## src/rtl/c2s_stream_arbiter.sv

```systemverilog
// Round-robin packet scheduler sharing one C2S AXI-Stream channel
// between NUM_PORTS sources, with per-grant packet quantum.
module c2s_stream_arbiter #(
  parameter int NUM_PORTS     = 4,
  parameter int DATA_WIDTH    = 128,
  parameter int KEEP_WIDTH    = DATA_WIDTH/32,
  parameter int USER_WIDTH    = 33,
  parameter int QUANTUM_WIDTH = 8,
  parameter int ID_WIDTH      = $clog2(NUM_PORTS)
) (
  input  logic                             s_axi_clk,
  input  logic                             s_axi_rst,
  input  logic [NUM_PORTS-1:0]             port_enable,
  input  logic [QUANTUM_WIDTH-1:0]         quantum,
  input  logic [NUM_PORTS*DATA_WIDTH-1:0]  s_axis_tdata,
  input  logic [NUM_PORTS*KEEP_WIDTH-1:0]  s_axis_tkeep,
  input  logic [NUM_PORTS-1:0]             s_axis_tlast,
  input  logic [NUM_PORTS*USER_WIDTH-1:0]  s_axis_tuser,
  input  logic [NUM_PORTS-1:0]             s_axis_tvalid,
  output logic [NUM_PORTS-1:0]             s_axis_tready,
  output logic [DATA_WIDTH-1:0]            m_axis_tdata,
  output logic [KEEP_WIDTH-1:0]            m_axis_tkeep,
  output logic                             m_axis_tlast,
  output logic [USER_WIDTH-1:0]            m_axis_tuser,
  output logic [ID_WIDTH-1:0]              m_axis_tid,
  output logic                             m_axis_tvalid,
  input  logic                             m_axis_tready,
  output logic [NUM_PORTS-1:0]             grant,
  output logic                             pkt_done,
  output logic [ID_WIDTH-1:0]              pkt_done_port
);

  typedef enum logic {
    ARB  = 1'b0,
    XFER = 1'b1
  } state_t;

  localparam logic [ID_WIDTH:0]   NP      = (ID_WIDTH+1)'(NUM_PORTS);
  localparam logic [ID_WIDTH-1:0] LAST_ID = ID_WIDTH'(NUM_PORTS-1);

  state_t                   state_q, state_d;
  logic [NUM_PORTS-1:0]     grant_q, grant_d;
  logic [ID_WIDTH-1:0]      gnt_id_q, gnt_id_d;
  logic [ID_WIDTH-1:0]      start_ptr_q, start_ptr_d;
  logic [QUANTUM_WIDTH-1:0] pkt_cnt_q, pkt_cnt_d;
  logic [DATA_WIDTH-1:0]    tdata_q, tdata_d;
  logic [KEEP_WIDTH-1:0]    tkeep_q, tkeep_d;
  logic                     tlast_q, tlast_d;
  logic [USER_WIDTH-1:0]    tuser_q, tuser_d;
  logic [ID_WIDTH-1:0]      tid_q, tid_d;
  logic                     tvalid_q, tvalid_d;
  logic                     pkt_done_q, pkt_done_d;
  logic [ID_WIDTH-1:0]      done_port_q, done_port_d;

  logic [NUM_PORTS-1:0]     elig;
  logic                     found;
  logic [ID_WIDTH-1:0]      sel_id;
  logic [ID_WIDTH:0]        idx;
  logic                     out_free;
  logic                     in_fire;
  logic                     in_last;
  logic [QUANTUM_WIDTH:0]   cnt_inc;
  logic [QUANTUM_WIDTH:0]   q_eff;
  logic                     exhausted;

  assign elig     = s_axis_tvalid & port_enable;
  assign out_free = !tvalid_q || m_axis_tready;
  assign in_last  = s_axis_tlast[gnt_id_q];
  assign in_fire  = (state_q == XFER)
                 && s_axis_tvalid[gnt_id_q]
                 && out_free;

  assign cnt_inc   = {1'b0, pkt_cnt_q} + (QUANTUM_WIDTH+1)'(1);
  assign q_eff     = (quantum == '0) ? (QUANTUM_WIDTH+1)'(1)
                                     : {1'b0, quantum};
  assign exhausted = (cnt_inc >= q_eff);

  // First eligible port at or after start_ptr, wrapping.
  always_comb begin
    found  = 1'b0;
    sel_id = '0;
    idx    = '0;
    for (int i = 0; i < NUM_PORTS; i++) begin
      idx = {1'b0, start_ptr_q} + (ID_WIDTH+1)'(i);
      if (idx >= NP) idx = idx - NP;
      if (!found && elig[idx[ID_WIDTH-1:0]]) begin
        found  = 1'b1;
        sel_id = idx[ID_WIDTH-1:0];
      end
    end
  end

  always_comb begin
    s_axis_tready = '0;
    if (state_q == XFER) s_axis_tready[gnt_id_q] = out_free;
  end

  always_comb begin
    state_d     = state_q;
    grant_d     = grant_q;
    gnt_id_d    = gnt_id_q;
    start_ptr_d = start_ptr_q;
    pkt_cnt_d   = pkt_cnt_q;
    tdata_d     = tdata_q;
    tkeep_d     = tkeep_q;
    tlast_d     = tlast_q;
    tuser_d     = tuser_q;
    tid_d       = tid_q;
    tvalid_d    = tvalid_q;
    pkt_done_d  = tvalid_q && m_axis_tready && tlast_q;
    done_port_d = done_port_q;
    if (pkt_done_d) done_port_d = tid_q;

    unique case (state_q)
      ARB: begin
        if (found) begin
          state_d  = XFER;
          gnt_id_d = sel_id;
          grant_d  = NUM_PORTS'(1) << sel_id;
          if (sel_id != gnt_id_q) pkt_cnt_d = '0;
        end
      end
      XFER: begin
        if (in_fire && in_last) begin
          state_d = ARB;
          grant_d = '0;
          if (exhausted) begin
            pkt_cnt_d   = '0;
            start_ptr_d = (gnt_id_q == LAST_ID) ? '0
                        : gnt_id_q + ID_WIDTH'(1);
          end else begin
            pkt_cnt_d   = cnt_inc[QUANTUM_WIDTH-1:0];
            start_ptr_d = gnt_id_q;
          end
        end
      end
      default: state_d = ARB;
    endcase

    if (in_fire) begin
      tdata_d  = s_axis_tdata[gnt_id_q*DATA_WIDTH +: DATA_WIDTH];
      tkeep_d  = s_axis_tkeep[gnt_id_q*KEEP_WIDTH +: KEEP_WIDTH];
      tuser_d  = s_axis_tuser[gnt_id_q*USER_WIDTH +: USER_WIDTH];
      tlast_d  = in_last;
      tid_d    = gnt_id_q;
      tvalid_d = 1'b1;
    end else if (m_axis_tready) begin
      tvalid_d = 1'b0;
    end
  end

  always_ff @(posedge s_axi_clk) begin
    if (s_axi_rst) begin
      state_q     <= ARB;
      grant_q     <= '0;
      gnt_id_q    <= '0;
      start_ptr_q <= '0;
      pkt_cnt_q   <= '0;
      tdata_q     <= '0;
      tkeep_q     <= '0;
      tlast_q     <= 1'b0;
      tuser_q     <= '0;
      tid_q       <= '0;
      tvalid_q    <= 1'b0;
      pkt_done_q  <= 1'b0;
      done_port_q <= '0;
    end else begin
      state_q     <= state_d;
      grant_q     <= grant_d;
      gnt_id_q    <= gnt_id_d;
      start_ptr_q <= start_ptr_d;
      pkt_cnt_q   <= pkt_cnt_d;
      tdata_q     <= tdata_d;
      tkeep_q     <= tkeep_d;
      tlast_q     <= tlast_d;
      tuser_q     <= tuser_d;
      tid_q       <= tid_d;
      tvalid_q    <= tvalid_d;
      pkt_done_q  <= pkt_done_d;
      done_port_q <= done_port_d;
    end
  end

  assign m_axis_tdata  = tdata_q;
  assign m_axis_tkeep  = tkeep_q;
  assign m_axis_tlast  = tlast_q;
  assign m_axis_tuser  = tuser_q;
  assign m_axis_tid    = tid_q;
  assign m_axis_tvalid = tvalid_q;
  assign grant         = grant_q;
  assign pkt_done      = pkt_done_q;
  assign pkt_done_port = done_port_q;

endmodule
```

## config.mk

```make
export PLATFORM = ihp-sg13g2
export DESIGN_NAME = c2s_stream_arbiter
export DESIGN_NICKNAME = d
export VERILOG_FILES = /design/src/rtl/c2s_stream_arbiter.sv
export SDC_FILE = /design/constraint.sdc
export NUM_CORES = 1
export LEC_CHECK = 0
export BUFFER_PORTS_ARGS = -buffer_cell sg13g2_buf_2
export CAP_MARGIN = 20
export CORE_AREA = 20 20 278 281
export DETAILED_ROUTE_END_ITERATION = 8
export DIE_AREA = 0 0 298 301
export MAX_ROUTING_LAYER = Metal4
export SLEW_MARGIN = 20
export SYNTH_ARGS = -nofsm -noshare
export SYNTH_HDL_FRONTEND = slang
export SYNTH_SLANG_ARGS = --single-unit
```

## constraint.sdc

```tcl
create_clock -name s_axi_clk -period 3 [get_ports s_axi_clk]
set_input_delay 0.15 -clock s_axi_clk [delete_from_list [all_inputs] [get_ports s_axi_clk]]
set_output_delay 0.15 -clock s_axi_clk [all_outputs]
set_load 0.005 [all_outputs]
```

Word level (Yosys, flattened, before mapping)
Cells that the tools add are included.

word-level totals
  register bits = 189
  input bits = 683

operators by class
  bitwise gates (word level) = 3
  add/sub/neg operators = 9
  order comparisons = 11
  multiply operators = 1
  reductions and logical operators = 20
  equality and inequality tests = 5
  shift operators = 4
  mux-type cells = 43

operators by type and width
  cell                   number
  $shiftx A512 B10 Y128  1
  $shiftx A132 B9 Y33    1
  $mux W8                5
  $mux W2                10
  $pmux W8 S2            1
  $shiftx A16 B5 Y4      1
  $lt A2 B3 Y1 const B   5
  $mux W1                15
  $bmux W1 S2            6
  $mux W4                3
  $add A8 B1 Y9 const B  1
  $ge A3 B3 Y1 const B   3
  $ge A9 B8 Y1           1
  $logic_and A1 B1 Y1    9
  $and A4 B4 Y4          2
  $logic_not A8 Y1       1
  $mul A2 B6 Y8 const B  1
  $pmux W4 S2            1
  $sub A2 B1 Y2 const B  4
  $add A2 B2 Y3 const B  2
  $reduce_and A2 Y1      3
  $logic_not A1 Y1       4
  $ne A2 B2 Y1 const B   2
  $shl A1 B2 Y4 const A  1
  other kinds (13)       13

Longest topological paths before layout
Gate-level depths: netlist of run 1.

  word-level depth = 18
  depth in mapped cells = 12
  depth with buffers taken out = 8

Least setup slack after synthesis of run 1
No wires, ideal clock.

  kind = flip-flop to flip-flop
  from = register pkt_cnt_q[2]
  to = register pkt_cnt_q[7]
  period minus slack after synthesis = 1.498 ns
  arrival time = 1.372 ns
  stages on the path, launching flop included = 12
  buffers on the path = 3
  slack = 1.502 ns
  library setup time = 0.126 ns
  path through = dfrbpq_1 buf_8 and3_2 buf_8 nand3_1 xnor2_1 or2_1 and3_2 a221oi_1 buf_4 nand3_1 a21oi_1

between the ends
  cells in the longest elaborated chain, start to end = 5

RTL lines
  element                   line  text
  start: declaration        45    logic [QUANTUM_WIDTH-1:0] pkt_cnt_q, pkt_cnt_d;
  start signal: assignment  172   pkt_cnt_q <= pkt_cnt_d;
  $add A8 B1 Y9 (*)         73    assign cnt_inc = {1'b0, pkt_cnt_q} + (QUANTUM_WIDTH+1)'(1);
  $ge A9 B8 Y1              76    assign exhausted = (cnt_inc >= q_eff);
  $mux W8 (*)               127   if (exhausted) begin
  $mux W8 (*)               124   if (in_fire && in_last) begin
  $pmux W8 S2 (*)           114   unique case (state_q)

Mark *: on every way between the ends. The rest lies on a longest branch, timed or not. The select of a mux whose other input is x is not followed.
A chain may end at the register's enable or synchronous reset.

Final worst setup path of run 1
  from = register gnt_id_q[1]
  to = register tdata_q[82], in the netlist m_axis_tdata[82]

between the ends
  cells in the longest elaborated chain, start to end = 4
  elaborated cells on any way between the ends = 5
  those cells by class = shift (1); mux (2); reduce/logical (2)

RTL lines
  element                                                                        line  text
  start: declaration                                                             43    logic [ID_WIDTH-1:0] gnt_id_q, gnt_id_d;
  start signal: assignment                                                       170   gnt_id_q <= gnt_id_d;
  parallel branches: the longest is 4 deep, another holds $shiftx A512 B10 Y128  n/a
  end signal: assignment                                                         173   tdata_q <= tdata_d;
  end: declaration                                                               46    logic [DATA_WIDTH-1:0] tdata_q, tdata_d;

Several ways; the timed one is not identified. The select of a mux whose other input is x is not followed.

==> metrics.txt, run 1 <==
Hold Path End pkt_done$_SDFF_PP0_; Synth Area per Inst 19.4 sq um; pin count of the biggest net entering global routing 17; most used cell, CP buf_1; total gr overflow 0; Worst R2R Start gnt_id_q[1]$_SDFFE_PP0P_; Area Growth Syn to Fin 50.1%; Final Net Count about 3000; failing checks max-fanout violations; VDD IR-drop max 6.25 mV; Worst Path Required 3.25 ns; Period minus WS final between 1.5 and 2 ns; Std-Cell Rows a little under 70; Initial DRC Count 590; post-DR vias/cell 5.69; Die H 301 microns; crit-path max FO 8; hold path cells 3; Synth Warn # 1; reg-to-reg endpoint m_axis_tdata[82]$_SDFFE_PP0P_; vias in the first global route 14300; synth unique cells 31; Tap Cells 0; slowest stage delay, CP 0.39 ns; DP HPWL around 77000 microns; Hold Vio Cnt, Final 0; Port Buffers 862; Inst Count DP 2227; DRC viols 0; Reg clk slew, reported paths about 0.030 ns; cells on worst reg2reg path 6; all-layer global routing usage 0.169; Crit path buffers/inverters 3; Sum Neg Setup Slack 0 ns; Clock Skew 0.00969 ns; Non-Filler Instances between 2000 and 2500; Total Routed Length 87300 microns; Tcrit/Tclk final 0.659; Die W 298 microns; CP arrival around 2.2 ns; post-route ant nets 0; status complete, but fails checks; CTS buffer count 49; Max Slew Vio Count 0; slew margin rel. 0.773; GP Congestion 0.899; unrepaired setup endpoints after global routing false; reg-to-reg setup timing slack 1.02 ns; maximum clock frequency 0.506 GHz; CTS sink count 189; worst skew pair latency approximately 0.38 ns; crit end category register; first-pass GRT wire length 120000 microns; CTS tree done; Avg WL per Cell 38.3 microns; # diodes 0; endpoints failing setup 0; top cell type's share of synthesized area 0.422; Yosys reg bits 189; Tightest Pin Transition 0.569 ns; Synth area leader dfrbpq_1; core footprint 66300 sq um; clock root buffer buf_8; deepest clock path buffer count 3; initial antenna violation count 0; beginning of the worst hold path m_axis_tready; share of layout cells above drive strength 1 0.404; DRT Pass-1 Iters 4; kind of cell adding the most delay to the critical path buffers and inverters; Synth Flop Type dfrbpq_1; synth top area cells dfrbpq_1 (42%), mux4_1 (29%), nand2_1 (11%); synth cell count leaders nand2_1 (346), dfrbpq_1 (189), a21oi_1 (178), mux4_1 (167), buf_1 (100); Slowest-stage cell, CP buf_1; setup bufs post-CTS 0; Gate Count Post-Synth 1132; pins over their fanout limit 1; worst-path cell chain buf_1 -> buf_1 -> buf_1 -> mux4_1 -> nand2_1 -> a21oi_1; sequential share of the synthesized area 0.422; Hold Buf Count CTS 0; htree depth 5; Hold Path Class in2reg; Starting Density 0.331; Cell Area, Synth 21900 sq um; I/O pins roughly 860; Leak Pwr between 2 and 2.5 uW; crit path launch type register; power density over the cells 228 nW/um^2; Crit Path Category reg2reg; Post-CTS Resized 0; Max Cap Viol 0; most common cell in the netlist nand2_1; die area 89700 sq um; vias post-DR around 13000
==> kinds of logic after synthesis <==
family                    Yosys count  synth area share
xor gates and xnor gates            4           0.00265
other                               1          0.000331
muxes                             169             0.292
buffers and inverters             127            0.0435
AOI/OAI and AO/OA                 221            0.0939
and+or+nand+nor                   421             0.146
DFF                               189             0.422
==> sequential cells by signal, indices dropped and copies added, names as in the netlist, 2 cells and up <==
register and flops:
m_axis_tkeep 4, pkt_done_port 2, gnt_id_q 2, m_axis_tdata 128, m_axis_tid 2, grant 4, m_axis_tuser 33, pkt_cnt_q 8
start_ptr_q 2
==> worst register-to-register path, stage by stage, from the launching register on <==
cell      delay [ns]
dfrbpq_1        0.35
buf_1           0.37
buf_1           0.32
buf_1           0.39
mux4_1          0.33
nand2_1         0.05
a21oi_1         0.06
==> worst max-delay path by stage <==
stage                                         end  cells after the start  slack, ns                 startpoint
CTS                 m_axis_tdata[82]$_SDFFE_PP0P_                      6       1.01   gnt_id_q[1]$_SDFFE_PP0P_
detailed placement  m_axis_tdata[82]$_SDFFE_PP0P_                      6       1.01   gnt_id_q[1]$_SDFFE_PP0P_
global placement    m_axis_tdata[82]$_SDFFE_PP0P_                      6       1.08   gnt_id_q[1]$_SDFFE_PP0P_
floorplan               pkt_cnt_q[7]$_SDFFE_PP0P_                     11       1.50  pkt_cnt_q[2]$_SDFFE_PP0P_
global route        m_axis_tdata[82]$_SDFFE_PP0P_                      6       0.89   gnt_id_q[1]$_SDFFE_PP0P_
finish              m_axis_tdata[82]$_SDFFE_PP0P_                      6       1.02   gnt_id_q[1]$_SDFFE_PP0P_
==> power by group <==
part | internal [uW] | switching (uW)
combinational | 764 | 608
clock | 1590 | 841
sequential | 3630 | 64.1
total | 5980 | 1510
==> cells in the final DEF (no fill, tap or decap), drive strengths merged <==
cell type / count
buf: 1065
nor2b: 3
nor2: 18
nand2: 346
o21ai: 26
or2: 5
a21oi: 178
nand2b: 5
nor4: 3
tiehi: 189
mux2: 2
or4: 1
inv: 21
a21o: 2
or3: 3
a22oi: 9
a221oi: 6
nand3b: 2
xnor2: 4
and2: 10
mux4: 167
nor3: 12
dfrbpq: 189
and3: 3
nand4: 2
nand3: 8
==> through the flow <==
stage	power (uW)	hold slack, ns	util	area [sq um]	setup WS [ns]
3_3_place_gp	5060	0.285	0.474	31400	1.08
6_report	7490	0.0453	0.497	32900	1.02
4_1_cts	7530	0.0230	0.497	32900	1.01
5_1_grt	7730	0.0293	0.497	32900	0.894
2_1_floorplan	4420	0.281	-	23300	1.50
3_5_place_dp	5080	0.290	0.474	31400	1.01
==> layout make-up <==
type	instances	area, sq um
clock buffers	49	1500
clock inverters	3	16.3
flip-flops and latches	189	9260
fillers	3833	33300
inverters	18	98.0
repair buffers	1016	8960
tie cells	189	1370
multi-input cells	815	11700
==> metal layers <==
metal	wire length (microns)	GRT usage	vias up
Metal5	0	-	-
Metal4	2140	0.00231	0
Metal3	43100	0.216	258
Metal2	42100	0.276	6173
Metal1	-	-	6541
Note: power is estimated with default switching activity, not from simulation.
==> run 2: changes to the inputs <==
==> constraint.sdc (replaced) <==
create_clock -name s_axi_clk -period 1.9 [get_ports s_axi_clk]
set_input_delay 0.095 -clock s_axi_clk [delete_from_list [all_inputs] [get_ports s_axi_clk]]
set_output_delay 0.095 -clock s_axi_clk [all_outputs]
set_load 0.005 [all_outputs]
==> run 2 against run 1 <==
  * The run still ends with max-fanout violations unresolved
  * Sequential cell count did not move
  * Register-to-register slack lost 0.80 ns
  * Wire length decreased by 0.20%
  * Combinational power increased by 61%
  * Worst setup slack worse by 0.81 ns
==> metrics.txt, run 2 (synthesized netlist as in run 1, its figures left out) <==
status complete, but fails checks; failing checks max-fanout violations; clock root buffer buf_8; DP HPWL 76500 microns (-0.53%); share of layout cells above drive strength 1 0.411 (+0.00643); most common cell after layout, fill and taps aside buf_2; Worst Path Required 1.80 ns (-1.45 ns); post-DR vias/cell 5.65 (-0.65%); core footprint 66300 sq um (unchanged); Total Routed Length 87100 microns (-0.20%); maximum clock frequency 0.593 GHz; Final Net Count 2974 (+0.44%); placed instance area 31600 sq um (+0.64%); Metal2 global-route usage 0.282 (+0.00521); CTS sink count 189 (unchanged); CTS tree done; CTS buffer count 49 (unchanged); worst skew pair latency 0.38 ns (about the same); Post-CTS Resized 0 (unchanged); Sum Neg Setup Slack 0 ns (unchanged); pin count of the biggest net entering global routing 17 (unchanged); total area of sequential cells 9260 sq um (unchanged); vias post-DR 13000 (-0.085%); Tap Cells 0 (unchanged); Worst R2R Start pkt_cnt_q[0]$_SDFFE_PP0P_; Area Growth Syn to Fin 51.2%; Clock Skew 0.00561 ns (-0.00409 ns); Tcrit/Tclk final 0.888; pins over their fanout limit 1 (unchanged); reg-to-reg endpoint pkt_cnt_q[7]$_SDFFE_PP0P_; vias in the first global route 14000 (-1.5%); Reg clk slew, reported paths 0.03 ns (about the same); Tightest Pin Transition 0.388 ns (-0.182 ns); unrepaired setup endpoints after global routing false; DRC viols 0 (unchanged); Starting Density 0.331 (unchanged); Hold Path Class in2reg; reg-to-reg setup timing slack 0.22 ns (-0.80 ns); Final Worst Setup Slack 0.213 ns (-0.811 ns); power density over the cells 357 nW/um^2 (+57%); GP Congestion 0.886 (-1.4%); htree depth 5 (unchanged); most frequent cells in the layout buf_2 (881), nand2_1 (346), dfrbpq_1 (189), tiehi (189), a21oi_1 (178); Hold Vio Cnt, Final 0 (unchanged); crit end category primary output; GR Util Metal3 0.212 (-0.00466); Crit Path Category reg2out; Max Cap Viol 0 (unchanged); Max Slew Vio Count 0 (unchanged); Port Buffers 862 (unchanged); cells on worst reg2reg path 9 (+3); I/O pins 863 (unchanged); post-route ant nets 0 (unchanged); VDD IR-drop max 12.6 mV (+100%); Die H 301 microns (unchanged); Metal4 GRT Util 0 (-0.00231); Std-Cell Rows 68 (unchanged); Period minus WS final 1.69 ns; combined area of the multi-input logic cells 11700 sq um (unchanged); global route hottest layer Metal2; max FFs per register 128 (unchanged); all-layer global routing usage 0.169 (-0.000940); CP Capture Point s_axis_tready[2]; DRT Pass-1 Iters 4 (unchanged); CP arrival 1.59 ns (-0.64 ns); Initial DRC Count 601 (+1.9%); initial antenna violation count 0 (unchanged); deepest clock path buffer count 3 (unchanged); FILL cells 3795 (-0.99%); total gr overflow 0 (unchanged); crit path launch type register; endpoints failing setup 0 (unchanged); Hold WS 0.0705 ns (+0.0252 ns); Final Cell Area 33200 sq um (+0.73%); crit path launch gnt_id_q[1]$_SDFFE_PP0P_; die area 89700 sq um (unchanged); slew margin rel. 0.845 (+0.0725); first-pass GRT wire length 119000 microns (-0.85%); Leak Pwr 2.29 uW (-0.30%); Die W 298 microns (unchanged); pre-CTS setup slack 0.172 ns (-0.834 ns); Avg WL per Cell 38.0 microns (-0.76%); # diodes 0 (unchanged); crit-path max FO 7 (-1)
[run 2: power by group]
part	internal (uW)	switching (uW)
logic	1230	971
clock network	2510	1300
registers	5730	96.0
total	9460	2370
[run 2: metrics by stage]
step                       util  power [uW]  std cells
after floorplan               -        6990       1320
after global placement    0.477        8020       2237
after detailed placement  0.477        8050       2237
after CTS                 0.501       11900       2291
after global routing      0.501       12200       2292
final                     0.501       11800       2292
[run 2: critical path: stages (launching register included)]
cell and delay, ns:
dfrbpq_1 0.26, buf_2 0.17, buf_1 0.24, buf_1 0.24, inv_1 0.09, nor3_1 0.12
buf_2 0.11
[run 2: worst min path at each step]
stage                             startpoint                        endpoint  slack, ns  depth (start not counted)
2_1_floorplan                  m_axis_tready             pkt_done$_SDFF_PP0_       0.23                          2
3_3_place_gp   m_axis_tdata[73]$_SDFFE_PP0P_   m_axis_tdata[73]$_SDFFE_PP0P_       0.28                          2
3_5_place_dp   m_axis_tdata[67]$_SDFFE_PP0P_   m_axis_tdata[67]$_SDFFE_PP0P_       0.29                          2
4_1_cts                    s_axis_tdata[104]  m_axis_tdata[104]$_SDFFE_PP0P_       0.03                          4
5_1_grt                     s_axis_tuser[38]    m_axis_tuser[5]$_SDFFE_PP0P_       0.03                          4
6_report                    s_axis_tuser[11]   m_axis_tuser[11]$_SDFFE_PP0P_       0.07                          4
[run 2: layout make-up]
cell class / count / area share
clock buffer: 49 / 0.0453
clock inverter: 3 / 0.000492
inverter: 18 / 0.00295
multi-input combinational: 815 / 0.353
sequential: 189 / 0.279
tie: 189 / 0.0414
timing repair buffer: 1029 / 0.277
[run 2: metal layers]
| layer | routed length (microns) | vias up |
|---|---|---|
| Metal1 | - | 6573 |
| Metal4 | 1490 | 0 |
| Metal3 | 42400 | 250 |
| Metal5 | 0 | - |
| Metal2 | 43200 | 6138 |
[run 2: what timing repair did]
| action | CTS | global route |
|---|---|---|
| hold endpoints to repair | 5 | 0 |
| setup endpoints to repair | 0 | 1 |
| hold buffers | 2 | 0 |
| setup buffers | 0 | 1 |
==> run 3: changes to the inputs <==
--- a/config.mk
+++ b/config.mk
@@ -7,10 +7,11 @@
 export LEC_CHECK = 0
 export BUFFER_PORTS_ARGS = -buffer_cell sg13g2_buf_2
 export CAP_MARGIN = 20
-export CORE_AREA = 20 20 278 281
+export CORE_AREA = 20 20 274 277
 export DETAILED_ROUTE_END_ITERATION = 8
-export DIE_AREA = 0 0 298 301
+export DIE_AREA = 0 0 294 297
 export MAX_ROUTING_LAYER = Metal4
+export PLACE_DENSITY = 0.69
 export SLEW_MARGIN = 20
 export SYNTH_ARGS = -nofsm -noshare
 export SYNTH_HDL_FRONTEND = slang
==> constraint.sdc (replaced) <==
create_clock -name s_axi_clk -period 1.4 [get_ports s_axi_clk]
set_input_delay 0.07 -clock s_axi_clk [delete_from_list [all_inputs] [get_ports s_axi_clk]]
set_output_delay 0.07 -clock s_axi_clk [all_outputs]
set_load 0.005 [all_outputs]
==> run 3 against run 2 <==
  * Global-route usage up 0.58 points
  * Total power up 37%
  * Largest power group unchanged
  * Clock power up 36%
  * Worst setup slack worse by 0.32 ns
  * Final cell count up 1.9%
  * The flow finishes with violations (max-fanout violations, negative setup slack)
==> metrics.txt, run 3 (synthesized netlist as in run 1, its figures left out) <==
core footprint 64200 sq um (-3.1%); post-route ant nets 0 (unchanged); CTS buffer count 49 (unchanged); all-layer global routing usage 0.174 (+0.00576); Hold WS 0.0452 ns (-0.0253 ns); total area of sequential cells 9260 sq um (about the same); crit-path max FO 8 (+1); Die H 297 microns (-1.3%); pins over their fanout limit 1 (unchanged); Tcrit/Tclk final 1.08; Period minus WS final roughly 1.5 ns; Avg WL per Cell 37.7 microns (-0.91%); Final Net Count 3018 (+1.5%); Total Routed Length 88000 microns (+0.99%); combined area of the multi-input logic cells 11700 sq um (+0.11%); VDD IR-drop max 7.24 mV (-43%); maximum clock frequency 0.664 GHz; Final Cell Area 33900 sq um (+2.2%); first-pass GRT wire length 121000 microns (+1.5%); crit path launch type register; FILL cells 3608 (-4.9%); vias post-DR 13300 (+2.3%); CTS tree done; most frequent cells in the layout buf_2 (915), nand2_1 (346), tiehi (189), dfrbpq_1 (186), a21oi_1 (177); Leak Pwr 2.13 uW (-7.1%); unrepaired setup endpoints after global routing true; most used cell, CP o21ai_1; placed instance area 32200 sq um (+1.8%); Initial DRC Count 807 (+34%); failing checks max-fanout violations, negative setup slack; # diodes 0 (unchanged); Worst Path Required 1.65 ns (-0.15 ns); max FFs per register 128 (unchanged); post-DR vias/cell 5.68 (+0.42%); DRT Pass-1 Iters 5 (+1); initial antenna violation count 1 (+1); Hold Vio Cnt, Final 0 (unchanged); endpoints failing setup 10 (+10); Max Cap Viol 0 (unchanged); slew margin rel. 0.868 (+0.0226); DP HPWL 77100 microns (+0.75%); vias in the first global route 14400 (+2.3%); power density over the cells 478 nW/um^2 (+34%); Area Growth Syn to Fin 54.4%; deepest clock path buffer count 3 (unchanged); Clock Skew 0.00570 ns (+0.0000963 ns); CTS sink count 189 (unchanged); worst-path cell chain nand3_1 -> buf_4 -> nor2_2 -> o21ai_1 -> a22oi_1 -> and3_2 -> a221oi_1 -> buf_2 -> o21ai_1 -> a21oi_1; I/O pins 863 (unchanged); die area 87300 sq um (-2.7%); worst skew pair latency 0.38 ns (about the same); pin count of the biggest net entering global routing 17 (unchanged); Max Slew Vio Count 0 (unchanged); CP arrival 1.75 ns (+0.16 ns); Hold Path Class in2reg; Crit Path Category reg2reg; Die W 294 microns (-1.3%); htree depth 5 (unchanged); slowest stage delay, CP 0.21 ns (-0.05 ns); total gr overflow 0 (unchanged); pre-CTS setup slack -0.119 ns (-0.291 ns); Tightest Pin Transition 0.331 ns (-0.0567 ns); status complete, but fails checks; Reg clk slew, reported paths 0.03 ns (about the same); Slowest-stage cell, CP dfrbpq_2; Tap Cells 0 (unchanged); Starting Density 0.342 (+0.0107); share of layout cells above drive strength 1 0.433 (+0.0222); Port Buffers 862 (unchanged); DRC viols 0 (unchanged); clock root buffer buf_8; crit end category register; most common cell after layout, fill and taps aside buf_2; Final Worst Setup Slack -0.106 ns (-0.319 ns); GP Congestion 0.870 (-1.8%); Std-Cell Rows 67 (-1.5%)
## run 3: metal layers
metal   share of wire  track usage  vias up  routed length (microns)
Metal1              -            -     6661                        -
Metal2           0.49        0.290     6317                    43000
Metal3           0.48        0.213      287                    41800
Metal4          0.036       0.0106        0                     3160
Metal5              0            -        -                        0
## run 3: metrics by stage
| stage | std cells | utilization | total power [uW] | TNS, ns |
|---|---|---|---|---|
| global route | 2336 | 0.528 | 16700 | -1.51 |
| floorplan | 1320 | - | 9480 | -0.310 |
| global placement | 2274 | 0.501 | 11000 | -0.183 |
| finish | 2336 | 0.528 | 16200 | -0.621 |
| detailed placement | 2276 | 0.501 | 11000 | -0.944 |
| CTS | 2333 | 0.526 | 16300 | -0.190 |
## run 3: critical path, delay by kind of cell (launching register included)
kind	cells	cell delay, ns
compound gates	5	0.50
simple gates	3	0.39
buf+inv	2	0.27
flops	1	0.21
## run 3: cell type report
cell class                 count  share of cell area
clock buffer                  49              0.0444
clock inverter                 3            0.000482
inverter                      18             0.00294
multi-input combinational    815               0.346
sequential                   189               0.273
tie                          189              0.0405
timing repair buffer        1073               0.292
## run 3: path summary, 6_finish.rpt
kind                                    end  slack (ns)  depth (start not counted)                            from
max               pkt_cnt_q[7]$_SDFFE_PP0P_       -0.11                         10       pkt_cnt_q[2]$_SDFFE_PP0P_
min reg2reg  m_axis_tdata[127]$_SDFFE_PP0P_        0.29                          2  m_axis_tdata[127]$_SDFFE_PP0P_
max reg2reg       pkt_cnt_q[7]$_SDFFE_PP0P_       -0.11                         10       pkt_cnt_q[2]$_SDFFE_PP0P_
min          m_axis_tdata[114]$_SDFFE_PP0P_        0.05                          4               s_axis_tdata[114]
## run 3: report_power, final
group          total (uW)  switching (uW)  internal (uW)
logic                3130            1360           1770
registers            7900             127           7770
clock network        5170            1770           3400
total               16200            3250          12900
## run 3: repair_timing
| item | 4_1_cts | 5_1_grt |
|---|---|---|
| pin swaps | 7 | 8 |
| hold buffers | 1 | 0 |
| setup endpoints to repair | 35 | 79 |
| hold endpoints to repair | 2 | 0 |
| setup buffers | 4 | 3 |
| resized for setup | 14 | 21 |
